[config.mk]
export PLATFORM = ihp-sg13g2
export DESIGN_NAME = dla_walker
export DESIGN_NICKNAME = d
export VERILOG_FILES = /design/src/rtl/dla_pkg.sv /design/src/rtl/dla_neighbor_gen.sv /design/src/rtl/dla_walker.sv
export SDC_FILE = /design/constraint.sdc
export NUM_CORES = 1
export LEC_CHECK = 0
export BUFFER_PORTS_ARGS = -buffer_cell sg13g2_buf_2
export CORE_UTILIZATION = 60
export DETAILED_ROUTE_END_ITERATION = 8
export PLACE_DENSITY_LB_ADDON = 0.2
export REMOVE_ABC_BUFFERS = 1
export SLEW_MARGIN = 20
export SYNTH_ARGS = -nofsm -noshare
export SYNTH_HDL_FRONTEND = slang
export SYNTH_HIERARCHICAL = 1
export SYNTH_SLANG_ARGS = --single-unit
[constraint.sdc]
create_clock -name clk -period 2.35 [get_ports clk]
set_input_delay 0 -clock clk [delete_from_list [all_inputs] [get_ports clk]]
set_output_delay 0 -clock clk [all_outputs]
set_load 0.01 [all_outputs]
[src/rtl/dla_pkg.sv]
// dla_pkg: shared direction/state enums and default grid size for the DLA walker
package dla_pkg;
   localparam int H_SIZE_DEF = 640;
   localparam int V_SIZE_DEF = 480;
   typedef enum logic [1:0] {DIR_N, DIR_E, DIR_S, DIR_W} dir_e;
   typedef enum logic [2:0] {ST_IDLE, ST_CHECK, ST_STEP, ST_WRITE, ST_DONE} state_e;
endpackage

[src/rtl/dla_neighbor_gen.sv]
// dla_neighbor_gen: neighbour coordinate of (x,y) in a direction and whether it lies on the grid
module dla_neighbor_gen
   import dla_pkg::*;
#(
   parameter int H_SIZE = H_SIZE_DEF,
   parameter int V_SIZE = V_SIZE_DEF,
   parameter int XW     = $clog2(H_SIZE),
   parameter int YW     = $clog2(V_SIZE)
) (
   input  logic [XW-1:0] i_x,
   input  logic [YW-1:0] i_y,
   input  dir_e          i_dir,
   output logic [XW-1:0] o_nx,
   output logic [YW-1:0] o_ny,
   output logic          o_ok
);
   always_comb begin
      o_nx = (i_dir == DIR_E) ? i_x + XW'(1) : (i_dir == DIR_W) ? i_x - XW'(1) : i_x;
      o_ny = (i_dir == DIR_S) ? i_y + YW'(1) : (i_dir == DIR_N) ? i_y - YW'(1) : i_y;
      o_ok = (i_dir == DIR_N) ? (i_y != '0) :
             (i_dir == DIR_E) ? (i_x != XW'(H_SIZE - 1)) :
             (i_dir == DIR_S) ? (i_y != YW'(V_SIZE - 1)) : (i_x != '0);
   end
endmodule

[src/rtl/dla_walker.sv]
// dla_walker: random-walk particle that scans neighbours, steps from LFSR bits and sticks on contact
module dla_walker
   import dla_pkg::*;
#(
   parameter int H_SIZE    = H_SIZE_DEF,
   parameter int V_SIZE    = V_SIZE_DEF,
   parameter int RND_WIDTH = 16,
   parameter int MAX_STEPS = 65535,
   parameter int XW        = $clog2(H_SIZE),
   parameter int YW        = $clog2(V_SIZE)
) (
   input  logic                 clk,
   input  logic                 rst,
   input  logic                 start,
   input  logic [XW-1:0]        start_x,
   input  logic [YW-1:0]        start_y,
   input  logic [RND_WIDTH-1:0] rnd_value,
   output logic                 rnd_shift,
   output logic                 rd_req,
   output logic [XW-1:0]        rd_x,
   output logic [YW-1:0]        rd_y,
   input  logic                 rd_ack,
   input  logic                 rd_data,
   output logic                 wr_req,
   output logic [XW-1:0]        wr_x,
   output logic [YW-1:0]        wr_y,
   input  logic                 wr_ack,
   output logic                 busy,
   output logic                 done,
   output logic                 timeout,
   output logic [XW-1:0]        final_x,
   output logic [YW-1:0]        final_y
);
   state_e          r_state, w_next;
   dir_e            r_idx;
   logic [XW-1:0]   r_x, r_final_x, w_nb_x, w_mv_x;
   logic [YW-1:0]   r_y, r_final_y, w_nb_y, w_mv_y;
   logic [15:0]     r_steps;
   logic            r_timeout, w_nb_ok, w_mv_ok, w_adv, w_hit, w_last, w_expired, w_unused;

   assign w_unused = ^rnd_value[RND_WIDTH-1:2];

   dla_neighbor_gen #(.H_SIZE(H_SIZE), .V_SIZE(V_SIZE), .XW(XW), .YW(YW)) u_scan (
      .i_x(r_x), .i_y(r_y), .i_dir(r_idx), .o_nx(w_nb_x), .o_ny(w_nb_y), .o_ok(w_nb_ok)
   );

   // The move target reuses the neighbour logic: the LFSR bits index the same N/E/S/W order
   dla_neighbor_gen #(.H_SIZE(H_SIZE), .V_SIZE(V_SIZE), .XW(XW), .YW(YW)) u_move (
      .i_x(r_x), .i_y(r_y), .i_dir(dir_e'(rnd_value[1:0])), .o_nx(w_mv_x), .o_ny(w_mv_y), .o_ok(w_mv_ok)
   );

   assign w_adv     = (r_state == ST_CHECK) && (!w_nb_ok || (rd_ack && !rd_data));
   assign w_hit     = (r_state == ST_CHECK) && w_nb_ok && rd_ack && rd_data;
   assign w_last    = w_adv && (r_idx == DIR_W);
   assign w_expired = (r_steps == 16'(MAX_STEPS));

   always_ff @(posedge clk or negedge rst) begin
      if (!rst) r_state <= ST_IDLE;
      else      r_state <= w_next;
   end

   always_comb begin
      w_next = r_state;
      case (r_state)
         ST_IDLE:  w_next = start ? ST_CHECK : ST_IDLE;
         ST_CHECK: w_next = w_hit ? ST_WRITE : w_last ? (w_expired ? ST_DONE : ST_STEP) : ST_CHECK;
         ST_STEP:  w_next = ST_CHECK;
         ST_WRITE: w_next = wr_ack ? ST_DONE : ST_WRITE;
         default:  w_next = ST_IDLE;
      endcase
   end

   always_ff @(posedge clk or negedge rst) begin
      if (!rst) begin
         r_x       <= '0;
         r_y       <= '0;
         r_idx     <= DIR_N;
         r_steps   <= '0;
         r_timeout <= 1'b0;
         r_final_x <= '0;
         r_final_y <= '0;
      end else begin
         if (r_state == ST_IDLE && start) begin
            r_x       <= start_x;
            r_y       <= start_y;
            r_idx     <= DIR_N;
            r_steps   <= '0;
            r_timeout <= 1'b0;
         end
         if (w_adv) r_idx <= dir_e'(r_idx + 2'd1);
         if (w_last && w_expired) r_timeout <= 1'b1;
         if (r_state == ST_STEP) begin
            r_steps <= r_steps + 16'd1;
            if (w_mv_ok) begin
               r_x <= w_mv_x;
               r_y <= w_mv_y;
            end
         end
         if (r_state == ST_DONE) begin
            r_final_x <= r_x;
            r_final_y <= r_y;
         end
      end
   end

   always_comb begin
      busy      = (r_state != ST_IDLE);
      done      = (r_state == ST_DONE);
      rnd_shift = (r_state == ST_STEP);
      rd_req    = (r_state == ST_CHECK) && w_nb_ok;
      rd_x      = ((r_state == ST_CHECK) && w_nb_ok) ? w_nb_x : '0;
      rd_y      = ((r_state == ST_CHECK) && w_nb_ok) ? w_nb_y : '0;
      wr_req    = (r_state == ST_WRITE);
      wr_x      = (r_state == ST_WRITE) ? r_x : '0;
      wr_y      = (r_state == ST_WRITE) ? r_y : '0;
      timeout   = r_timeout;
      final_x   = r_final_x;
      final_y   = r_final_y;
   end
endmodule

Yosys cells after proc, flatten, opt, wreduce, memory -nomap -nowiden --
Cells that the tools add are included.
Word-level totals: register bits after elaboration 60, input port bits 41, output and inout port bits 63, word-level logic and storage cells 85
Cells by class: $add $sub $neg 6, equality and inequality tests 15, multiplexer cells 36, reduce and logical (&&, ||, !) cells 20
Operator list (number):
- 2-to-1 mux 10 bit | 9
- 2-to-1 mux 9 bit | 9
- 2-to-1 mux 16 bit | 2
- adder 16 x 1 -> 16 bit (second input constant) | 1
- equality test 16 bit (second input constant) | 1
- 2-to-1 mux 3 bit | 4
- case mux 3 bit (4 select lines) | 1
- adder 10 x 1 -> 10 bit (second input constant) | 1
- inequality test 10 bit (second input constant) | 1
- nonzero test 10 bit | 1
- subtractor 10 x 1 -> 10 bit (second input constant) | 1
- adder 9 x 1 -> 9 bit (second input constant) | 1
- 2-to-1 mux 1 bit | 9
- inequality test 9 bit (second input constant) | 1
- nonzero test 9 bit | 1
- subtractor 9 x 1 -> 9 bit (second input constant) | 1
- equality test 2 bit (second input constant) | 4
- logical AND 1 bit | 8
- inequality test 4 bit (second input constant) | 2
- equality test 3 x 2 -> 1 bit (second input constant) | 2
- nonzero test 2 bit | 3
- equality test 2 x 1 -> 1 bit (second input constant) | 2
- logical NOT 2 bit | 2
- 2-to-1 mux 2 bit | 2
- other kinds (7) | 8

Longest topological paths before layout --
Gate-level depths: netlist of run 1.
depth after elaboration 11, mapped depth 9, gate-level depth less buffers 8

Modules after synthesis --
Netlist of run 1, hierarchy kept.
By module, submodules not included:
- dla_walker | instances 1, cells an instance 275, area an instance 5410.5 sq um, seq. area each 2939.3 sq um
- dla_neighbor_gen | instances 2, cells an instance 96, area an instance 1108.3 sq um, seq. area each 0.0 sq um

Worst setup path after synthesis of run 1 --
No wires, ideal clock.
path type reg-to-reg, start register r_x[0], end register r_x[8], setup time 0.122 ns, arrival 1.480 ns, data required time 2.228 ns, slack 0.748 ns, stages on the path, launching flop included 9, path buffers 2, clock period less this slack 1.602 ns, cells stage by stage dfrbpq_1 > nand3_1 > nor3_1 > a221oi_1 > a21o_1 > nand2_1 > buf_2 > buf_1 > mux2_1
Between the ends: word-level cells in the longest chain between the ends 6, elaborated cells on any way between the ends 12, classes of those cells add/sub: 2; eq/ne: 2; mux: 7; reduce/logical: 1
Ends and longest elaborated chain:
- start: declaration | line dla_walker.sv:36 | logic [XW-1:0] r_x, r_final_x, w_nb_x, w_mv_x;
- start signal: assignment | line dla_walker.sv:84 | r_x <= start_x;
- start signal: assignment | line dla_walker.sv:95 | r_x <= w_mv_x;
- nonzero test 10 bit | line dla_neighbor_gen.sv:22 | (i_dir == DIR_S) ? (i_y != YW'(V_SIZE - 1)) : (i_x != '0);
- 2-to-1 mux 1 bit | line dla_neighbor_gen.sv:22
- 2-to-1 mux 1 bit (*) | line dla_neighbor_gen.sv:21 | (i_dir == DIR_E) ? (i_x != XW'(H_SIZE - 1)) :
- 2-to-1 mux 1 bit (*) | line dla_neighbor_gen.sv:20 | o_ok = (i_dir == DIR_N) ? (i_y != '0) :
- net w_mv_ok | line dla_walker.sv:39 | logic r_timeout, w_nb_ok, w_mv_ok, w_adv, w_hit, w_last, w_expired, w_unused;
- 2-to-1 mux 10 bit | line dla_walker.sv:94 | if (w_mv_ok) begin
- 2-to-1 mux 10 bit | line dla_walker.sv:92 | if (r_state == ST_STEP) begin
Mark *: on every way through the listed nets, which the timed path passes. The rest lies on a longest branch. The select of a mux whose other input is x is not followed. A chain may end at the register's enable or synchronous reset.

Worst setup path in the final report of run 1 --
start register r_idx[0], end output port rd_x[6]
Between the ends: word-level cells in the longest chain between the ends 6, elaborated cells on any way between the ends 11, classes of those cells eq/ne: 3; mux: 6; reduce/logical: 2
Ends and longest elaborated chain:
- start: declaration | line dla_walker.sv:35 | dir_e r_idx;
- start signal: assignment | line dla_walker.sv:90 | if (w_adv) r_idx <= dir_e'(r_idx + 2'd1);
- equality test 2 bit | line dla_neighbor_gen.sv:22
- 2-to-1 mux 1 bit | line dla_neighbor_gen.sv:22
- 2-to-1 mux 1 bit | line dla_neighbor_gen.sv:21
- 2-to-1 mux 1 bit (*) | line dla_neighbor_gen.sv:20
- net w_nb_ok | line dla_walker.sv:39
- logical AND 1 bit (*) | line dla_walker.sv:111 | rd_x = ((r_state == ST_CHECK) && w_nb_ok) ? w_nb_x : '0;
- 2-to-1 mux 10 bit (*) | line dla_walker.sv:111
- end: declaration | line dla_walker.sv:20 | output logic [XW-1:0] rd_x,
Mark *: on every way through the listed nets, which the timed path passes. The rest lies on a longest branch.

==> impl_metrics.ini, run 1 <==
[yosys]
yosys-top-cells-area = dfrbpq_1 (39%), mux2_1 (15%), xnor2_1 (6.5%)
yosysWarnings = 5
synth_area_leader_cell = dfrbpq_1
yosysTopAreaCellShare_pct = 38.5
ys_ff_latch = 60
syn_inst = 467
synth_most_common_cell = mux2_1
syn-cell-area_mm2 = 0.00763
syn_avg_cell_area_um2 = 16.3
yosys-top-cells-count = mux2_1 (65), dfrbpq_1 (60), and2_1 (54), xnor2_1 (34), o21ai_1 (28)
ys_seq_area_share_pct = 38.5
ys.flop_type = dfrbpq_1
ys_types = 28

[routing]
ant_nets = 0
via_per_inst = 6.37
drt_iter0_drc = 281
firstDrtPassIters = 5
wl_per_cell_um = 25.6
drc = 0
routed_wl_um = 16200
vias = 4016

[clock_network]
cts.sinks = 60
cts-buffers-inserted = 17
cts_tree = done
insertion_delay_ns = 0.33
cts-resized-gates = 0
cts.clk_slew.worst_paths_ns = 0.03
cts_max_level = 4
root_buffer = buf_4
cts.path.max_buffers = 2

[layout]
post-route-util_pct = 76.2
num_antenna_cells = 0
fin_area_mm2 = 0.00938
drive_above_1_share_pct = 18.9
area_delta_synth_final_pct = 23.0
nNetsFinal = 669

[timing]
slew_violations = 0
hold_slack_ns = 0.0197
finalCritPeriodShare_pct = 85.0
final_hold_viol_count = 0
relSlewSlack_pct = 86.9
setup_viol = 0
drv_fanout = 1
tightest_slew_ns = 0.328
min_period_ns = 2.00
fmax_mhz = 500
rsz0062_at_grt = false
fin_skew_ns = 0.00792
fin_tns_setup_ns = 0

[power_and_ir_drop]
comb_power_share_pct = 42.0
power_switching_uw = 1670
power.density_mw_per_mm2 = 551
seq_power_share_pct = 42.2
peakVddDrop_v = 0.00655
finalPower_uw = 5170
p_int_uw = 3500
switching_share_pct = 32.4
p_leak_uw = 0.254
clock_power_share_pct = 15.8

[floorplan]
die_w_um = 148
n_tap_cell = 0
die_h_um = 148
ios = 104
dieArea_mm2 = 0.0218
initial_core_util_pct = 62.0
num_rows = 29
fp.coreArea_mm2 = 0.0123

[worst_setup_path]
regToRegStartpoint = r_x[2]
cp_max_fo = 8
r2r_cells = 8
cp-startpoint = r_idx[0]
crit_end = rd_x[6]
crit_type = reg2out
critPathArrivalTime_ns = 2.00
crit_required_ns = 2.35
reg2reg_slack_ns = 0.53
cp-end-kind = output port
r2r_end = r_x[7]
start_kind = flop

[flow_run]
maxCapViolCount = 0

[place]
dpl_cell_area_mm2 = 0.00857
gp_congestion = 0.475
io_buffer_count = 89
hpwl_um = 12400

[global_route]
track_usage_pct = 10.1
antenna_found_initial = 0
grt_pass1_vias = 3900
grt_overflow = 0
grt_pass1_wl_um = 25300
grt_max_degree = 17

[outcome]
violations = fanout limit
outcome = finished, violations left

[worst_hold_path]
hp-class = in2reg
cells by family after synthesis:
family | count (synthesis) | share of synthesized area, %
buffers and inverters | 44 | 4.71
XOR/XNOR | 41 | 7.80
flip-flops | 60 | 38.5
multiplexers | 65 | 15.5
AND/OR/NAND/NOR | 189 | 24.2
AO/OA/AOI/OAI | 68 | 9.25
power groups by stage:
stage | registers, uW | logic, uW | clock network, uW
after floorplan | 2290 | 1200 | 0
after global placement | 2170 | 2060 | 0
after detailed placement | 2190 | 2140 | 0
after CTS | 2180 | 2170 | 831
after global routing | 2220 | 2380 | 877
final | 2180 | 2170 | 820
per-stage QoR:
stage,worst slack (ns),std cells
after floorplan,0.808,442
after global placement,0.574,585
after detailed placement,0.531,585
after CTS,0.332,630
after global routing,0.135,630
final,0.352,630
per-layer routing:
metal	up-vias	track usage, %	wire [um]
Metal4	7	0.127	731
Metal1	2024	-	-
Metal5	-	0	62
Metal2	1839	27.0	8620
Metal3	146	14.8	6740
cells in the final DEF (no fill, tap or decap), types with 2 or more instances in the layout:
cell,synthesis,layout
mux2_1,65,65
nand3b_1,2,2
and3_1,8,8
nor3_1,14,14
and2_1,54,54
inv_1,19,23
and2_2,2,2
nand3_1,18,18
nor4_1,10,10
dlygate4sd3_1,0,24
buf_1,16,53
xor2_1,7,7
dfrbpq_1,60,60
a221oi_1,6,6
nor2b_1,8,8
nor3_2,7,7
a21o_1,7,7
buf_2,5,90
nand2_1,21,21
a22oi_1,17,17
nand4_1,5,5
and4_1,10,10
o21ai_1,28,28
buf_8,4,16
a21oi_1,10,10
nor4_2,3,3
nand2b_1,6,6
xnor2_1,34,34
nor2_1,21,21
flip-flops by register name, indices dropped and copies added, names as in the netlist:
register / flops
final_x: 10
final_y: 9
r_idx: 2
r_state: 3
r_steps: 16
r_x: 10
r_y: 9
timeout: 1
worst max-delay path, stage by stage, from the launching register on:
cell and delay (ns):
dfrbpq_1 0.26, buf_1 0.23, inv_1 0.17, and2_1 0.12, a221oi_1 0.15, a21o_1 0.13
and2_1 0.20, buf_1 0.20, and2_1 0.13, buf_2 0.09
worst min-delay path by stage:
stage          slack, ns         end  startpoint  depth (start not counted)
2_1_floorplan        0.1  final_x[0]         rst                          0
3_3_place_gp        0.21  r_state[2]      wr_ack                          2
3_5_place_dp        0.21  r_state[2]      wr_ack                          2
4_1_cts            0.005    r_idx[0]      rd_ack                          5
5_1_grt             0.02    r_idx[0]      rd_ack                          5
6_report            0.02    r_idx[0]      rd_ack                          5
layout make-up:
cell class              instances  area (um^2)
clock buffers                  17          392
inverters                      19          103
clock inverters                 4         21.8
repair buffers                167         1590
multi-input cells             363         4330
fillers                       517         2930
flip-flops and latches         60         2940
timing repair:
item	CTS	global route
setup buffers	0	0
hold buffers	24	0
hold endpoints to repair	28	0
(Power assumes the default switching activity.)
==> inputs of run 2 (changes only) <==
Settings changed: BUFFER_PORTS_ARGS -buffer_cell sg13g2_buf_2 to -buffer_cell sg13g2_buf_1, REMOVE_ABC_BUFFERS 1 to default.
==> run 2 against run 1 <==
Effect of this change:
- the run still ends with fanout limit unresolved
- sequential share of layout area is 0.49 points higher
- die area stayed put
- final area down 1.5%
- utilization shrank 1.2 points
- combinational power shrank 3%
- routed wire length is 4.6% higher
- worst hold slack improved by 0.026 ns
- setup slack got worse by 0.095 ns
- final cell count is 0.32% higher
- clock skew fell by 0.0051 ns
- clock-buffer cell count unchanged
- sequential power is essentially flat
==> impl_metrics.ini, run 2 (synthesized netlist as in run 1, its figures left out) <==
[global_route]
track_usage_pct = 10.9
grt_overflow = 0
grt_pass1_vias = 4032
grt_pass1_wl_um = 27100
grt_max_degree = 17
antenna_found_initial = 0

[timing]
finalCritPeriodShare_pct = 89.1
relSlewSlack_pct = 87.2
fmax_mhz = 478
drv_fanout = 1
tightest_slew_ns = 0.321
min_period_ns = 2.09
setup_viol = 0
slew_violations = 0
final_hold_viol_count = 0
rsz0062_at_grt = false
fin_tns_setup_ns = 0
fin_skew_ns = 0.00283

[worst_setup_path]
cp-end-kind = output port
crit_type = reg2out
cp_max_fo = 8
cp-startpoint = r_x[0]
crit_required_ns = 2.35
r2r_end = timeout
critPathArrivalTime_ns = 2.09
r2r_cells = 9
regToRegStartpoint = r_x[0]
start_kind = flop
reg2reg_slack_ns = 0.45

[clock_network]
cts.clk_slew.worst_paths_ns = 0.03
cts_tree = done
cts_max_level = 4
insertion_delay_ns = 0.33
cts.path.max_buffers = 2
cts_setup_buffers = 0
cts-buffers-inserted = 17
cts.sinks = 60
root_buffer = buf_4

[floorplan]
initial_core_util_pct = 62.0
die_h_um = 148
die_w_um = 148
dieArea_mm2 = 0.0218
num_rows = 29
n_tap_cell = 0
fp.coreArea_mm2 = 0.0123
ios = 104

[routing]
routed_wl_um = 16900
drt_iter0_drc = 376
via_per_inst = 6.47
firstDrtPassIters = 4
drc = 0
vias = 4090
ant_nets = 0
wl_per_cell_um = 26.7

[outcome]
outcome = finished, violations left
violations = fanout limit

[layout]
nNetsFinal = 671
num_antenna_cells = 0
layout_common_cells = buf_1 (143), mux2_1 (65), dfrbpq_1 (60)
area_delta_synth_final_pct = 21.1
regMostFlops = r_steps
largest_register_ffs = 16
drive_above_1_share_pct = 4.91
layout_commonest_cell = buf_1
instances_no_fill = 632
fill_cells = 557

[place]
dp_cells = 587
hpwl_um = 12700
gp_congestion = 0.547
io_buffer_count = 89

[worst_hold_path]
hp-class = in2reg
hp-start = rd_ack
hold_depth = 5
hold_end = r_state[1]

[yosys]
synthesis.nets = 508

[flow_run]
maxCapViolCount = 0

[power_and_ir_drop]
power.density_mw_per_mm2 = 553
p_leak_uw = 0.252
peakVddDrop_v = 0.0113
## run 2: worst max-delay path by stage
stage	slack, ns	end	cells past startpoint
5_1_grt	0.09	rd_y[0]	9
3_5_place_dp	0.53	r_state[2]	9
6_report	0.26	rd_y[2]	9
3_3_place_gp	0.57	r_y[2]	8
4_1_cts	0.25	rd_y[2]	9
2_1_floorplan	0.75	r_x[8]	8
## run 2: area by class of cell
cell class	instances	area [um^2]	share of cell area, %
Sequential cell	60	2940	31.8
Inverter	19	103	1.12
Timing Repair Buffer	169	1450	15.7
Clock buffer	17	392	4.24
Clock inverter	4	21.8	0.236
Multi-Input combinational cell	363	4330	46.9
## run 2: critical path, cell delays in order, from the launching register on
cell,delay [ns]
dfrbpq_1,0.27
buf_1,0.22
nand3_1,0.25
nor3_1,0.22
a221oi_1,0.12
a21o_1,0.15
and2_1,0.15
buf_1,0.17
and2_1,0.12
buf_1,0.09
## run 2: metal layers
| layer | up-vias | wire (um) | track usage [%] |
|---|---|---|---|
| Metal4 | 0 | 661 | 0.127 |
| Metal1 | 2036 | - | - |
| Metal3 | 136 | 7450 | 16.4 |
| Metal5 | - | 0 | 0 |
| Metal2 | 1918 | 8770 | 28.4 |
## run 2: per-stage QoR
| step | area, um^2 | util, % | hold slack (ns) | setup WS (ns) | power [uW] |
|---|---|---|---|---|---|
| floorplan | 7630 | - | 0.0970 | 0.748 | 3580 |
| global placement | 8430 | 68.4 | 0.216 | 0.575 | 4170 |
| detailed placement | 8430 | 68.4 | 0.226 | 0.526 | 4260 |
| CTS | 9230 | 75.0 | 0.0142 | 0.247 | 5120 |
| global route | 9230 | 75.0 | 0.0430 | 0.0855 | 5430 |
| finish | 9230 | 75.0 | 0.0455 | 0.256 | 5110 |
## run 2: report_power, final
group | total, uW | switching (uW) | internal (uW)
combinational | 2100 | 1110 | 993
sequential | 2200 | 299 | 1900
clock | 811 | 294 | 517
## run 2: what timing repair did
action,CTS,global route
hold buffers,24,0
hold endpoints to repair,25,0
endpoints found under the setup margin,0,0
gates resized for setup,0,0
==> inputs of run 3 (changes only) <==
Settings changed: PLACE_DENSITY_LB_ADDON 0.2 to 0.05.
==> run 3 against run 2 <==
Effect of this change:
- the flow still finishes with violations (fanout limit)
- final cell count grew 0.32%
- clock-buffer cell count is the same
- final area grew 0.16%
- via count shrank 3.0%
- register-to-register slack gained 0.10 ns
- die area is the same
- clock power grew 0.9%
- non-clock buffer count grew 2
- critical path depth is the same
- critical path type unchanged
- highest routed layer unchanged
==> impl_metrics.ini, run 3 (synthesized netlist as in run 1, its figures left out) <==
[clock_network]
cts.clk_slew.worst_paths_ns = 0.03
cts_max_level = 4
cts-resized-gates = 0
cts.path.max_buffers = 2
cts_tree = done
root_buffer = buf_4
cts-buffers-inserted = 17
insertion_delay_ns = 0.32
cts.sinks = 60

[floorplan]
n_tap_cell = 0
dieArea_mm2 = 0.0218
num_rows = 29
die_h_um = 148
fp.coreArea_mm2 = 0.0123
initial_core_util_pct = 62.0
die_w_um = 148
ios = 104

[worst_setup_path]
reg2reg_slack_ns = 0.55
crit_buf_inv = 3
cp_cell_sequence = buf_2, nand3_1, nor3_1, a221oi_1, a21o_1, and2_1, buf_1, and2_1, buf_1
crit_type = reg2out
r2r_end = r_state[2]
regToRegStartpoint = r_x[4]
r2r_cells = 9
start_kind = flop
crit_family = simple AND/OR/NAND/NOR gates
critPathArrivalTime_ns = 1.97
cp_max_fo = 8
max_stage_delay_ns = 0.28
critPathSlowestCell = dfrbpq_1
cp-end-kind = output port
crit_required_ns = 2.35

[power_and_ir_drop]
p_leak_uw = 0.254
switching_share_pct = 33.1
p_int_uw = 3410
comb_power_share_pct = 41.3
power.density_mw_per_mm2 = 552
clock_power_share_pct = 16.0
peakVddDrop_v = 0.00948
seq_power_share_pct = 42.7
power_switching_uw = 1690

[timing]
min_period_ns = 1.97
drv_fanout = 1
slew_violations = 0
fin_skew_ns = 0.00346
tightest_slew_ns = 0.289
relSlewSlack_pct = 88.5
final_hold_viol_count = 0
finalCritPeriodShare_pct = 83.6
fmax_mhz = 509
rsz0062_at_grt = false
setup_viol = 0
fin_tns_setup_ns = 0

[routing]
wl_per_cell_um = 25.7
drt_iter0_drc = 221
drc = 0
routed_wl_um = 16300
vias = 3967
ant_nets = 0
via_per_inst = 6.26
firstDrtPassIters = 4

[layout]
nNetsFinal = 673
num_antenna_cells = 0
layout_common_cells = buf_1 (145), mux2_1 (65), dfrbpq_1 (60)
area_delta_synth_final_pct = 21.2
regMostFlops = r_steps
layout_commonest_cell = buf_1
fin_area_mm2 = 0.00925
drive_above_1_share_pct = 4.89
instances_no_fill = 634
largest_register_ffs = 16

[worst_hold_path]
hp-start = rd_data
hold_depth = 4
hp-class = in2reg
hold_end = r_state[1]

[global_route]
track_usage_pct = 10.6
grt_pass1_wl_um = 26400
use_metal3_pct = 17.1
grt_pass1_vias = 4121
busiest_layer = Metal2
grt_util_metal4_pct = 0.0634
grt_overflow = 0
grt_max_degree = 17
antenna_found_initial = 0
grtUsagemetal2_pct = 26.1

[place]
io_buffer_count = 89
hpwl_um = 12500
gp_congestion = 0.559
dp_cells = 589
dpl_cell_area_mm2 = 0.00844

[flow_run]
maxCapViolCount = 0

[outcome]
violations = fanout limit
outcome = finished, violations left

[yosys]
synthesis.nets = 508
==> run 3: cell types whose count changed in the layout (fill, tap and decap cells not counted) <==
| cell | before | now |
|---|---|---|
| buf_1 | 143 | 145 |
==> run 3: cell type report <==
class | instances | area [um^2]
clock buffer | 17 | 392
clock inverter | 4 | 21.8
fill | 550 | 3060
inverter | 19 | 103
multi-input combinational | 363 | 4330
sequential | 60 | 2940
timing repair buffer | 171 | 1460
==> run 3: worst min-delay path: stages <==
cell and delay, ns:
buf_1 0.07, o21ai_1 0.10, nand4_1 0.10, o21ai_1 0.08
==> run 3: layer usage <==
| layer | vias up | share of wire [%] | wire, um |
|---|---|---|---|
| Metal3 | 95 | 47 | 7570 |
| Metal2 | 1838 | 50 | 8100 |
| Metal4 | 0 | 3.7 | 606 |
| Metal5 | - | 0 | 0 |
| Metal1 | 2034 | - | - |
==> run 3: how the worst max path moves through the flow <==
stage                     slack (ns)  cells after the start          to      from
final                           0.38                      9     rd_y[2]    r_x[4]
after global routing            0.20                      9     rd_x[6]  r_idx[0]
after CTS                       0.37                      9     rd_x[3]  r_idx[0]
after detailed placement        0.64                      9  r_state[2]    r_x[4]
after global placement          0.66                      9     timeout    r_x[4]
after floorplan                 0.75                      8      r_x[8]    r_x[0]
==> run 3: power groups by stage <==
stage / sequential [uW] / combinational [uW] / clock, uW
2_1_floorplan: 2260 / 1330 / 0
3_3_place_gp: 2180 / 2010 / 0
3_5_place_dp: 2190 / 2060 / 0
4_1_cts: 2180 / 2100 / 839
5_1_grt: 2230 / 2320 / 883
6_report: 2180 / 2110 / 818
==> run 3: per-stage QoR <==
stage	util (%)	total power [uW]	hold WS [ns]	setup WS, ns
after CTS	75.1	5120	0.0248	0.373
after global routing	75.1	5440	0.0787	0.198
after detailed placement	68.6	4250	0.219	0.641
final	75.1	5100	0.0644	0.385
after global placement	68.6	4190	0.214	0.664
after floorplan	-	3580	0.0970	0.748
==> run 3: timing repair <==
item	in CTS	in global routing
setup buffers	0	0
hold buffers	24	0
endpoints found under the hold margin	24	0
